$ cat config.mk
export PLATFORM = ihp-sg13g2
export DESIGN_NAME = serial_tc_to_sm
export DESIGN_NICKNAME = d
export VERILOG_FILES = /design/src/rtl/serial_tc_to_sm.sv
export SDC_FILE = /design/constraint.sdc
export NUM_CORES = 1
export LEC_CHECK = 0
export ABC_AREA = 1
export ABC_CLOCK_PERIOD_IN_PS = 1100
export BUFFER_PORTS_ARGS = -buffer_cell sg13g2_buf_2
export CORE_MARGIN = 25
export CORE_UTILIZATION = 41
export CTS_BUF_LIST = sg13g2_buf_4 sg13g2_buf_8
export CTS_CLUSTER_DIAMETER = 40
export DETAILED_ROUTE_END_ITERATION = 6
export SYNTH_ARGS = -nofsm -noshare
export SYNTH_HDL_FRONTEND = slang
export SYNTH_SLANG_ARGS = --single-unit
$ cat constraint.sdc
create_clock -name clk -period 1.1 [get_ports clk]
set_input_delay 0.22 -clock clk [delete_from_list [all_inputs] [get_ports clk]]
set_output_delay 0.22 -clock clk [all_outputs]
set_load 0.05 [all_outputs]
$ cat src/rtl/serial_tc_to_sm.sv
// Bit-serial two's-complement to sign-magnitude decoder.
// Takes a W_IN-bit word LSB-first and returns a saturated W_OUT-bit sign-magnitude result.
module serial_tc_to_sm #(
    parameter int W_IN  = 8,
    parameter int W_OUT = 7
) (
    input  logic             clk,
    input  logic             rst_n,
    input  logic             start,
    input  logic             sdin,
    output logic             ready,
    output logic [W_OUT-1:0] dout,
    output logic             valid,
    output logic             ovf,
    output logic [1:0]       fsm_state
);

    // Handshake: start is sampled only on an edge where ready=1; valid is a
    // one-cycle pulse, and dout/ovf hold their value until the next pulse.

    typedef enum logic [1:0] {IDLE, SHIFT, CONV, DONE} state_t;

    localparam int CW = $clog2(W_IN + 1);
    localparam logic [W_IN:0] MAXM = (W_IN + 1)'((1 << (W_OUT - 1)) - 1);

    state_t          state;
    state_t          next_state;
    logic [W_IN-1:0] sreg;
    logic [CW-1:0]   cnt;
    logic            last_bit;

    logic [W_IN:0]    ext;
    logic [W_IN:0]    mag;
    logic             neg;
    logic             sat;
    logic [W_OUT-1:0] conv_dout;

    assign last_bit = (cnt == CW'(W_IN - 1));

    always_ff @(posedge clk or negedge rst_n) begin
        if (!rst_n) begin
            state <= IDLE;
        end else begin
            state <= next_state;
        end
    end

    always_comb begin
        next_state = state;
        case (state)
            IDLE:    if (start) next_state = SHIFT;
            SHIFT:   if (last_bit) next_state = CONV;
            CONV:    next_state = DONE;
            DONE:    next_state = IDLE;
            default: next_state = IDLE;
        endcase
    end

    always_comb begin
        ready     = (state == IDLE);
        fsm_state = state;
    end

    // Magnitude uses one extra bit so the most negative input does not wrap.
    always_comb begin
        neg = sreg[W_IN-1];
        ext = {sreg[W_IN-1], sreg};
        mag = neg ? -ext : ext;
        sat = (mag > MAXM);
        if (sat) begin
            conv_dout = {neg, {(W_OUT - 1){1'b1}}};
        end else begin
            conv_dout = {neg, mag[W_OUT-2:0]};
        end
    end

    always_ff @(posedge clk or negedge rst_n) begin
        if (!rst_n) begin
            sreg  <= '0;
            cnt   <= '0;
            dout  <= '0;
            ovf   <= 1'b0;
            valid <= 1'b0;
        end else begin
            valid <= (state == CONV);
            case (state)
                IDLE: begin
                    if (start) begin
                        sreg <= {{(W_IN - 1){1'b0}}, sdin};
                        cnt  <= CW'(1);
                    end
                end
                SHIFT: begin
                    sreg[cnt] <= sdin;
                    cnt       <= cnt + CW'(1);
                end
                CONV: begin
                    dout <= conv_dout;
                    ovf  <= sat;
                    cnt  <= '0;
                end
                default: ;
            endcase
        end
    end

endmodule

==> results of run 1 <==
[worst paths after layout]
| path | to | slack (ns) | cells past startpoint |
|---|---|---|---|
| setup / recovery | sreg[2]$_DFFE_PN0P_ | 0.19 | 6 |
| hold / removal | dout[6]$_DFFE_PN0P_ | 0.22 | 1 |
| setup reg to reg | sreg[2]$_DFFE_PN0P_ | 0.19 | 6 |
| hold reg to reg | dout[1]$_DFFE_PN0P_ | 0.29 | 2 |
| max in group asynchronous | dout[1]$_DFFE_PN0P_ | 0.60 | 2 |
| min in group clk | sreg[0]$_DFFE_PN0P_ | 0.22 | 3 |
[metal layers]
| layer | vias up | wire (um) | GRT usage, % |
|---|---|---|---|
| Metal5 | - | 0 | 0 |
| Metal2 | 425 | 1840 | 7.74 |
| Metal1 | 553 | - | - |
| Metal3 | 8 | 1500 | 5.05 |
| Metal4 | 0 | 13 | 0 |
[per-stage QoR]
stage          cell area [sq um]  cells  worst slack (ns)  util [%]  power [mW]
6_report                    2420    177             0.193      46.2        3.37
5_1_grt                     2420    177             0.101      46.2        3.59
4_1_cts                     2420    177             0.200      46.2        3.39
3_5_place_dp                2340    171             0.223      44.7        3.04
3_3_place_gp                2340    171             0.245      44.7        3.01
2_1_floorplan               2230    152             0.136         -        2.79
[layout make-up]
type | count | area, sq um
clock buffer | 5 | 72.6
clock inverter | 1 | 5.44
fill | 312 | 2820
inverter | 22 | 125
multi-input combinational | 104 | 905
sequential | 23 | 1130
timing repair buffer | 22 | 187
[state kept, by name, indices dropped and copies added, names as in the netlist]
| register | count |
|---|---|
| sreg | 8 |
| dout | 7 |
| cnt | 4 |
| fsm_state | 2 |
| ovf | 1 |
| valid | 1 |
[synth_stat cells (3+ instances only)]
cell type,number,area (sq um)
nand2_1,35,254
dfrbpq_1,23,1130
nand2_2,3,32.7
inv_1,21,114
nor4_1,3,32.7
o21ai_1,18,163
nor2_1,16,116
buf_8,3,70.8
a21oi_1,6,54.4
nor3_1,4,36.3
nor2_2,4,43.5
[power by group]
group	total, mW	internal (mW)	switching, mW
combinational	1.26	0.417	0.843
clock	0.351	0.170	0.180
sequential	1.76	1.58	0.176
[logic make-up after synthesis]
family,after synthesis
simple gates,75
compound gates,26
buf+inv,25
flops,23
xor+xnor,3
==> summary.md, run 1 <==
| Metric | Value |
|---|---|
| Outcome | `finished, final reports clean` |
| R2r startpoint | `cnt[1]$_DFFE_PN0P_` |
| TAP cells | `0` |
| # resized after CTS | `0` |
| Clock transition at path regs | `0.04 ns` |
| Total Wirelength | `3.35 mm` |
| YS warnings | `1` |
| Starting density of the core | `42.5%` |
| WP data required | `1.18 ns` |
| Crit-path max FO | `7` |
| Hold Vio Cnt, Final | `0` |
| Most frequent cells in the layout | `nand2_1, dfrbpq_1, inv_1` |
| Layout cell share with drive strength beyond 1 | `16.9%` |
| Worst VDD drop | `0.00747 V` |
| Multiplexer share of the synthesized area | `0%` |
| Via count | `986` |
| Post-CTS setup buffer count | `0` |
| Worst Setup SP | `cnt[1]$_DFFE_PN0P_` |
| Clock root cell | `buf_4` |
| Via/cell ratio | `5.57` |
| Core Region | `5240 sq um` |
| Class of the worst hold path | `input port to async pin` |
| Die area | `15300 sq um` |
| Avg Cell Area, Syn | `14.7 sq um` |
| Max-fanout violation count | `0` |
| Syn Inst Count | `152` |
| Clk buf depth | `2` |
| Setup-failing EPs final | `0` |
| Die Width | `124 um` |
| # hold bufs at CTS | `0` |
| First-pass GRT wire length | `5.43 mm` |
| Congestion Overflow GR | `0` |
| Placer Congestion | `0.458` |
| CTS sink cnt | `23` |
| Post-synthesis simple-gate area fraction | `27.8%` |
| Final net count | `182` |
| Cell mode on critical path | `o21ai_1` |
| Static Leak | `188 nW` |
| Initial antenna violation count | `0` |
| Pre-Repair DR Iteration Count | `4` |
| TritonCTS clock tree | `done` |
| Min cycle time layout | `0.907 ns` |
| Detail Route Antenna Nets | `0` |
| Critical Path AT | `0.98 ns` |
| Largest family of logic cells by synthesized area | `simple AND/OR/NAND/NOR gates` |
| Most common cell after layout, fill and taps aside | `nand2_1` |
| Synthesis-to-layout area growth | `8.71%` |
| Xor and xnor area share after synthesis | `1.95%` |
| Number of buffers created by CTS | `5` |
| Antenna diodes | `0` |
| Mapped Area | `2230 sq um` |
| Post-synthesis sequential area ratio | `50.6%` |
| Crit. End Element | `register` |
| Worst Path Class, Setup | `register to register` |
| Largest net degree at the start of global routing | `9` |
| DP Wirelength | `2.65 mm` |
| Worst-Skew Late Latency | `0.19 ns` |
| Critical Path Slowest Stage Cell | `dfrbpq_1` |
| Main flop type after synthesis | `dfrbpq_1` |
| Pwr Density | `1390 nW/um^2` |
| Delay-heaviest family, CP | `flip-flops` |
| DRC | `0` |
| Synth cell types | `22` |
| Fmax | `1100 MHz` |
| Slew at the pin with the worst max-slew slack | `0.221 ns` |
| Number of max-cap violations | `0` |
| DRT iter0 DRCs | `59` |
| Syn nets | `156` |
| Synthesis-stage register bit count | `23` |
| Clk_skew | `0.00337 ns` |
| Worst path bufs/invs | `2` |
| Overall routing resource usage | `3.12%` |
| Worst slew margin | `91.2%` |
| RSZ-0062 raised after global routing | `false` |
| Crit path launch type | `register` |
| # IOs | `16` |
| Hold slack | `0.217 ns` |
| PortBufs | `15` |
| H-tree depth | `2` |
| Period utilization | `82.4%` |
| Slew Viols, Final | `0` |
| Drt wl/cell | `18.9 um` |
| Worst path cell trace | `buf_1, inv_1, nor4_1, o21ai_1, nand2_1, o21ai_1` |
| Die H | `124 um` |
| Number of global-route vias before repair | `923` |
| Num rows | `19` |
| Delay of the slowest cell on the worst path | `0.26 ns` |
| Post-synthesis compound-gate area fraction | `10.9%` |
| Final TNS setup | `0 ns` |
Note: power is estimated with default switching activity, not from simulation.
==> run 2: changes to the inputs <==
Settings changed: ABC_AREA 1 to 0, ABC_CLOCK_PERIOD_IN_PS 1100 to 900.
Clock period 1.1 ns to 0.9 ns, I/O delays scaled along.
==> run 2 against run 1 <==
Compared with the run above:
- synthesized cell count fell by 12%
- synthesized area rose by 3.7%
- combinational power grew 41%
- utilization rose by 2.3 points
- cell area is 7.0% higher
- total power increased by 28%
- wire length up 12%
==> summary.md, run 2 <==
| Metric | Value |
|---|---|
| Outcome | `finished, final reports clean (unchanged)` |
| Final TNS setup | `0 ns (unchanged)` |
| R2r setup slk | `0.02 ns (was 0.19 ns)` |
| Power after layout | `4.31 mW (was 3.37 mW)` |
| Setup-failing EPs final | `0 (unchanged)` |
| Largest net degree at the start of global routing | `9 (unchanged)` |
| Avg Cell Area, Syn | `17.3 sq um (was 14.7 sq um)` |
| WP data required | `0.98 ns (was 1.18 ns)` |
| TritonCTS clock tree | `done (unchanged)` |
| Pwr Density | `1660 nW/um^2 (was 1390 nW/um^2)` |
| H-tree depth | `2 (unchanged)` |
| Overall routing resource usage | `3.54% (was 3.12%)` |
| Share of the synthesized area in the top cell type | `48.8% (was 50.6%)` |
| Die Width | `125 um (was 124 um)` |
| Hold Vio Cnt, Final | `0 (unchanged)` |
| Min cycle time layout | `0.880 ns (was 0.907 ns)` |
| Class of the worst hold path | `input port to async pin (unchanged)` |
| Top Registers | `sreg: 8 flops, dout: 7 flops, cnt: 4 flops (unchanged)` |
| Top reg by flops | `sreg (unchanged)` |
| Delay of the slowest cell on the worst path | `0.20 ns (was 0.26 ns)` |
| Starting density of the core | `43.3% (was 42.5%)` |
| Antenna diodes | `0 (unchanged)` |
| Crit. End Element | `register (unchanged)` |
| # IOs | `16 (unchanged)` |
| Worst Slack Setup Final | `0.0202 ns (was 0.193 ns)` |
| Sw Pwr | `1.49 mW (was 1.20 mW)` |
| Number of max-cap violations | `0 (unchanged)` |
| Synth cell types | `27 (was 22)` |
| Number of buffers created by CTS | `5 (unchanged)` |
| DP Wirelength | `3.01 mm (was 2.65 mm)` |
| Metal3 wire length | `1.64 mm (was 1.50 mm)` |
| Static Leak | `185 nW (was 188 nW)` |
| Max reg flops | `8 (unchanged)` |
| Main flop type after synthesis | `dfrbpq_1 (unchanged)` |
| TAP cells | `0 (unchanged)` |
| Period utilization | `97.8% (was 82.4%)` |
| Fill count | `320 (was 312)` |
| Most common cell after layout, fill and taps aside | `o21ai_1 (was nand2_1)` |
| Crit path launch type | `register (unchanged)` |
| Metal2 Wirelength | `2.00 mm (was 1.84 mm)` |
| Clock root cell | `buf_4 (unchanged)` |
| Worst path cell trace | `buf_2, inv_8, buf_1, a21oi_1, nor2_2, mux2_1 (was buf_1, inv_1, nor4_1, o21ai_1, nand2_1, o21ai_1)` |
| Delay-heaviest family, CP | `buffers and inverters (was flip-flops)` |
| Synthesis-stage register bit count | `23 (unchanged)` |
| Via/cell ratio | `5.93 (was 5.57)` |
| Cell taking the most area after synthesis | `dfrbpq_1 (unchanged)` |
| Worst-Skew Late Latency | `0.19 ns (about the same)` |
| YS warnings | `1 (unchanged)` |
| Synth top area cells | `dfrbpq_1, o21ai_1, buf_16 (was dfrbpq_1, nand2_1, o21ai_1)` |
| Dpl cells | `159 (was 171)` |
| DRT iter0 DRCs | `81 (was 59)` |
| Initial antenna violation count | `0 (unchanged)` |
| Synthesis-to-layout area growth | `12.1% (was 8.71%)` |
| CTS sink cnt | `23 (unchanged)` |
| DRC | `0 (unchanged)` |
| Worst path bufs/invs | `3 (was 2)` |
| Comb pwr share | `41.2% (was 37.4%)` |
| Die H | `125 um (was 124 um)` |
| Commonest cells in the netlist | `dfrbpq_1, o21ai_1, nand2_1, nor2_1 (was nand2_1, dfrbpq_1, inv_1, o21ai_1, nor2_1)` |
| Slew Viols, Final | `0 (unchanged)` |
| Top-count cell post-synth | `dfrbpq_1 (was nand2_1)` |
| Via count | `1026 (was 986)` |
| Pre-Repair DR Iteration Count | `4 (unchanged)` |
| Fmax | `1140 MHz (was 1100 MHz)` |
| Critical Path AT | `0.96 ns (was 0.98 ns)` |
| Clock transition at path regs | `0.04 ns (about the same)` |
| Drt wl/cell | `21.7 um (was 18.9 um)` |
| Die area | `15600 sq um (was 15300 sq um)` |
| Most frequent cells in the layout | `o21ai_1, buf_2, dfrbpq_1 (was nand2_1, dfrbpq_1, inv_1)` |
| Syn Inst Count | `134 (was 152)` |
| Crit-path max FO | `7 (unchanged)` |
| Num rows | `19 (unchanged)` |
| Reg power frac | `48.5% (was 52.1%)` |
| Total Wirelength | `3.76 mm (was 3.35 mm)` |
| Max-fanout violation count | `0 (unchanged)` |
| Final Non-Filler Cells | `173 (was 177)` |
| Layout cell share with drive strength beyond 1 | `25.4% (was 16.9%)` |
| Mapped Area | `2310 sq um (was 2230 sq um)` |
| Number of global-route vias before repair | `1046 (was 923)` |
| Detail Route Antenna Nets | `0 (unchanged)` |
| Core Util, Final | `48.5% (was 46.2%)` |
| Critical Path Slowest Stage Cell | `dfrbpq_2 (was dfrbpq_1)` |
| Metal4 routed WL | `118 um (was 13 um)` |
| Worst slew margin | `92.8% (was 91.2%)` |
| Clk buf depth | `2 (unchanged)` |
| Worst Path Class, Setup | `register to register (unchanged)` |
| Core Region | `5340 sq um (was 5240 sq um)` |
| PortBufs | `15 (unchanged)` |
| Placer Congestion | `0.487 (was 0.458)` |
| Clock network power share | `10.3% (was 10.4%)` |
| Setup slack at placement | `0.0426 ns (was 0.223 ns)` |
| First-pass GRT wire length | `6.24 mm (was 5.43 mm)` |
| Congestion Overflow GR | `0 (unchanged)` |
| Post-synthesis sequential area ratio | `48.8% (was 50.6%)` |
| Clk_skew | `0.00609 ns (was 0.00337 ns)` |
| Int Pwr | `2.82 mW (was 2.17 mW)` |
| Sw frac | `34.6% (was 35.6%)` |
| Final net count | `176 (was 182)` |
| Syn nets | `138 (was 156)` |
| Worst VDD drop | `0.00886 V (was 0.00747 V)` |
| RSZ-0062 raised after global routing | `true (was false)` |
| Slew at the pin with the worst max-slew slack | `0.181 ns (was 0.221 ns)` |
==> run 2: final cells by class <==
cell class / count / area [sq um] / share of cell area [%]
sequential: 23 / 1130 / 43.8
multi-input combinational: 94 / 954 / 36.8
timing repair buffer: 39 / 352 / 13.6
clock buffer: 5 / 72.6 / 2.80
inverter: 9 / 61.7 / 2.38
clock inverter: 3 / 16.3 / 0.630
==> run 2: path summary, 6_finish.rpt <==
check,start,end,depth (start not counted)
worst max-delay path,fsm_state[0]$_DFFE_PN0P_,sreg[0]$_DFFE_PN0P_,6
worst min-delay path,rst_n,cnt[3]$_DFFE_PN0P_,1
worst max register to register,fsm_state[0]$_DFFE_PN0P_,sreg[0]$_DFFE_PN0P_,6
worst min register to register,dout[5]$_DFFE_PN0P_,dout[5]$_DFFE_PN0P_,2
max in group asynchronous,rst_n,sreg[3]$_DFFE_PN0P_,2
min in group clk,sdin,sreg[0]$_DFFE_PN0P_,2
==> run 2: layer usage <==
metal	part of all wire, %	vias up	global-route usage [%]
Metal5	0	-	0
Metal4	3.1	0	0
Metal3	44	31	5.72
Metal2	53	441	8.78
Metal1	-	554	-
==> run 2: through the flow <==
step	cell area [sq um]	hold slack, ns
floorplan	2320	0.277
global placement	2400	0.273
detailed placement	2400	0.276
CTS	2540	0.204
global route	2590	0.198
finish	2590	0.206
==> run 2: power by group through the flow <==
stage | logic [mW] | clock network, mW | registers (mW)
6_report | 1.78 | 0.442 | 2.09
5_1_grt | 1.96 | 0.507 | 2.12
4_1_cts | 1.73 | 0.452 | 2.09
3_5_place_dp | 1.63 | 0 | 2.12
3_3_place_gp | 1.59 | 0 | 2.11
2_1_floorplan | 1.13 | 0 | 2.40
==> run 2: kinds of logic (layout without fill, tap and decap cells) <==
group	count (synthesis)	in the layout	synth area share, %
compound gates	41	41	17.3
mux	3	3	2.36
xor+xnor	5	5	3.14
simple gates	45	45	17.4
buf+inv	17	56	11.1
flops	23	23	48.8
==> run 2: what timing repair did <==
action                     in CTS  in global routing
setup buffers                   3                  3
cloned                          0                  0
gates resized for setup         5                  7
pin swaps                       0                  7
setup endpoints to repair       2                 14
hold buffers                    0                  0
==> run 3: changes to the inputs <==
Settings changed: ABC_CLOCK_PERIOD_IN_PS 900 to 800, REMOVE_ABC_BUFFERS from default to 1.
Clock period 0.9 ns to 0.8 ns, I/O delays scaled along.
==> run 3 against run 2 <==
Compared with the run above:
- wire length up 7.9%
- highest routed layer unchanged
- critical path depth down 3
- combinational power up 29%
- the run now ends with setup timing unresolved
- largest cell class unchanged
- count of clock-buffer cells in the layout unchanged
- sequential share of layout area down 3.2 points
==> summary.md, run 3 (synthesis results as in run 2) <==
| Metric | Value |
|---|---|
| Design Area, Final | `2800 sq um (was 2590 sq um)` |
| WP data required | `0.64 ns (was 0.98 ns)` |
| Via count | `1077 (was 1026)` |
| Starting density of the core | `43.3% (unchanged)` |
| Num rows | `19 (unchanged)` |
| Failing checks | `setup timing` |
| RSZ-0062 raised after global routing | `true (unchanged)` |
| Hold Crit Depth | `2` |
| DP Wirelength | `3.18 mm (was 3.01 mm)` |
| DRC | `0 (unchanged)` |
| Final Non-Filler Cells | `185 (was 173)` |
| Antenna diodes | `0 (unchanged)` |
| Largest net degree at the start of global routing | `9 (unchanged)` |
| FF+latch area | `1130 sq um (unchanged)` |
| First-pass GRT wire length | `6.26 mm (was 6.24 mm)` |
| Cell mode on critical path | `buf_8` |
| Number of global-route vias before repair | `1015 (was 1046)` |
| Multi-input logic area | `974 sq um (was 954 sq um)` |
| DRT iter0 DRCs | `65 (was 81)` |
| Detail Route Antenna Nets | `0 (unchanged)` |
| Clock root cell | `buf_4 (unchanged)` |
| Number of buffers created by CTS | `5 (unchanged)` |
| # hold bufs at CTS | `0 (unchanged)` |
| Dpl cells | `175 (was 159)` |
| Clk_skew | `0.00398 ns (was 0.00609 ns)` |
| Static Leak | `174 nW (was 185 nW)` |
| Clk buf depth | `2 (unchanged)` |
| Initial antenna violation count | `0 (unchanged)` |
| Delay-heaviest family, CP | `flip-flops (was buffers and inverters)` |
| Number of max-cap violations | `0 (unchanged)` |
| Core Util, Final | `52.4% (was 48.5%)` |
| PortBufs | `15 (unchanged)` |
| Worst path cell trace | `buf_8, nor2_2, buf_8 (was buf_2, inv_8, buf_1, a21oi_1, nor2_2, mux2_1)` |
| Crit. End Element | `primary output (was register)` |
| Slew at the pin with the worst max-slew slack | `0.201 ns (was 0.181 ns)` |
| Hold Vio Cnt, Final | `0 (unchanged)` |
| Worst Path Class, Setup | `register to primary output (was register to register)` |
| Fmax | `1190 MHz` |
| Slew Viols, Final | `0 (unchanged)` |
| Setup slack at placement | `-0.0399 ns (was 0.0426 ns)` |
| Die Width | `125 um (unchanged)` |
| Power after layout | `5.12 mW (was 4.31 mW)` |
| Pwr Density | `1830 nW/um^2 (was 1660 nW/um^2)` |
| Pre-Repair DR Iteration Count | `4 (unchanged)` |
| Most common cell after layout, fill and taps aside | `buf_1 (was o21ai_1)` |
| R2r setup slk | `-0.03 ns (was 0.02 ns)` |
| Critical Path AT | `0.68 ns (was 0.96 ns)` |
| TritonCTS clock tree | `done (unchanged)` |
| Worst path bufs/invs | `2 (was 3)` |
| Drt wl/cell | `21.9 um (was 21.7 um)` |
| TAP cells | `0 (unchanged)` |
| Critical Path Slowest Stage Cell | `dfrbpq_2 (unchanged)` |
| Worst Setup SP | `fsm_state[0]$_DFFE_PN0P_ (unchanged)` |
| # IOs | `16 (unchanged)` |
| Top reg by flops | `sreg (unchanged)` |
| Worst setup path end | `ready (was sreg[0]$_DFFE_PN0P_)` |
| Delay of the slowest cell on the worst path | `0.23 ns (was 0.20 ns)` |
| Total Wirelength | `4.06 mm (was 3.76 mm)` |
| H-tree depth | `2 (unchanged)` |
| CTS sink cnt | `23 (unchanged)` |
| Fill count | `330 (was 320)` |
| Worst VDD drop | `0.00876 V (was 0.00886 V)` |
| Period utilization | `105%` |
| Worst r2r path cells | `5 (was 6)` |
| Clock transition at path regs | `0.04 ns (about the same)` |
| Most frequent cells in the layout | `buf_1, o21ai_1, buf_2 (was o21ai_1, buf_2, dfrbpq_1)` |
| Overall routing resource usage | `3.64% (was 3.54%)` |
| Crit path launch type | `register (unchanged)` |
| R2r startpoint | `fsm_state[0]$_DFFE_PN0P_ (unchanged)` |
| Worst Slack Setup Final | `-0.0417 ns (was 0.0202 ns)` |
| Max reg flops | `8 (unchanged)` |
| Crit-path max FO | `3 (was 7)` |
| Min cycle time layout | `0.842 ns` |
| Outcome | `finished with violations (was finished, final reports clean)` |
| Max-fanout violation count | `0 (unchanged)` |
| Via/cell ratio | `5.82 (was 5.93)` |
| Layout cell share with drive strength beyond 1 | `29.2% (was 25.4%)` |
| Critical path depth | `3 (was 6)` |
| Congestion Overflow GR | `0 (unchanged)` |
| Die area | `15600 sq um (unchanged)` |
| Synthesis-to-layout area growth | `21.0% (was 12.1%)` |
| Worst-Skew Late Latency | `0.19 ns (about the same)` |
| Final net count | `190 (was 176)` |
| Top Registers | `sreg: 8 flops, dout: 7 flops, cnt: 4 flops (unchanged)` |
| Class of the worst hold path | `input port to register (was input port to async pin)` |
| Core Region | `5340 sq um (unchanged)` |
| Die H | `125 um (unchanged)` |
| Placed cell area | `2540 sq um (was 2400 sq um)` |
| Setup-failing EPs final | `11 (was 0)` |
| Placer Congestion | `0.492 (was 0.487)` |
| Worst hold path startpoint | `sdin` |
| Worst slew margin | `92.0% (was 92.8%)` |
| FF-to-FF End | `sreg[6]$_DFFE_PN0P_ (was sreg[0]$_DFFE_PN0P_)` |
## run 3: worst min path at each step
stage | endpoint | slack, ns
after global placement | dout[5]$_DFFE_PN0P_ | 0.27
after floorplan | cnt[0]$_DFFE_PN0P_ | 0.26
after global routing | sreg[0]$_DFFE_PN0P_ | 0.17
after CTS | sreg[0]$_DFFE_PN0P_ | 0.18
after detailed placement | dout[5]$_DFFE_PN0P_ | 0.28
final | sreg[0]$_DFFE_PN0P_ | 0.19
## run 3: cell type report
type | instances | share of cell area (%)
clock inverter | 1 | 0.195
timing repair buffer | 53 | 19.6
inverter | 9 | 2.20
clock buffer | 5 | 2.59
multi-input combinational | 94 | 34.8
sequential | 23 | 40.5
## run 3: per-layer routing
layer,wire (um),track usage [%],vias up
Metal2,2270,9.34,464
Metal4,133,0,0
Metal3,1650,5.63,30
Metal5,0,0,-
Metal1,-,-,583
## run 3: power breakdown
part	switching, mW	internal, mW
registers	0.196	2.15
clock network	0.248	0.234
logic	1.30	0.988
total	1.75	3.37
## run 3: timing repair
action | CTS | global route
setup endpoints to repair | 20 | 24
resized for setup | 13 | 17
pin swaps | 6 | 14
setup buffers | 3 | 2
## run 3: through the flow
stage | hold slack [ns] | TNS (ns)
2_1_floorplan | 0.257 | -4.67
5_1_grt | 0.172 | -1.09
3_5_place_dp | 0.281 | -0.371
6_report | 0.187 | -0.208
3_3_place_gp | 0.273 | -0.0803
4_1_cts | 0.178 | -0.294
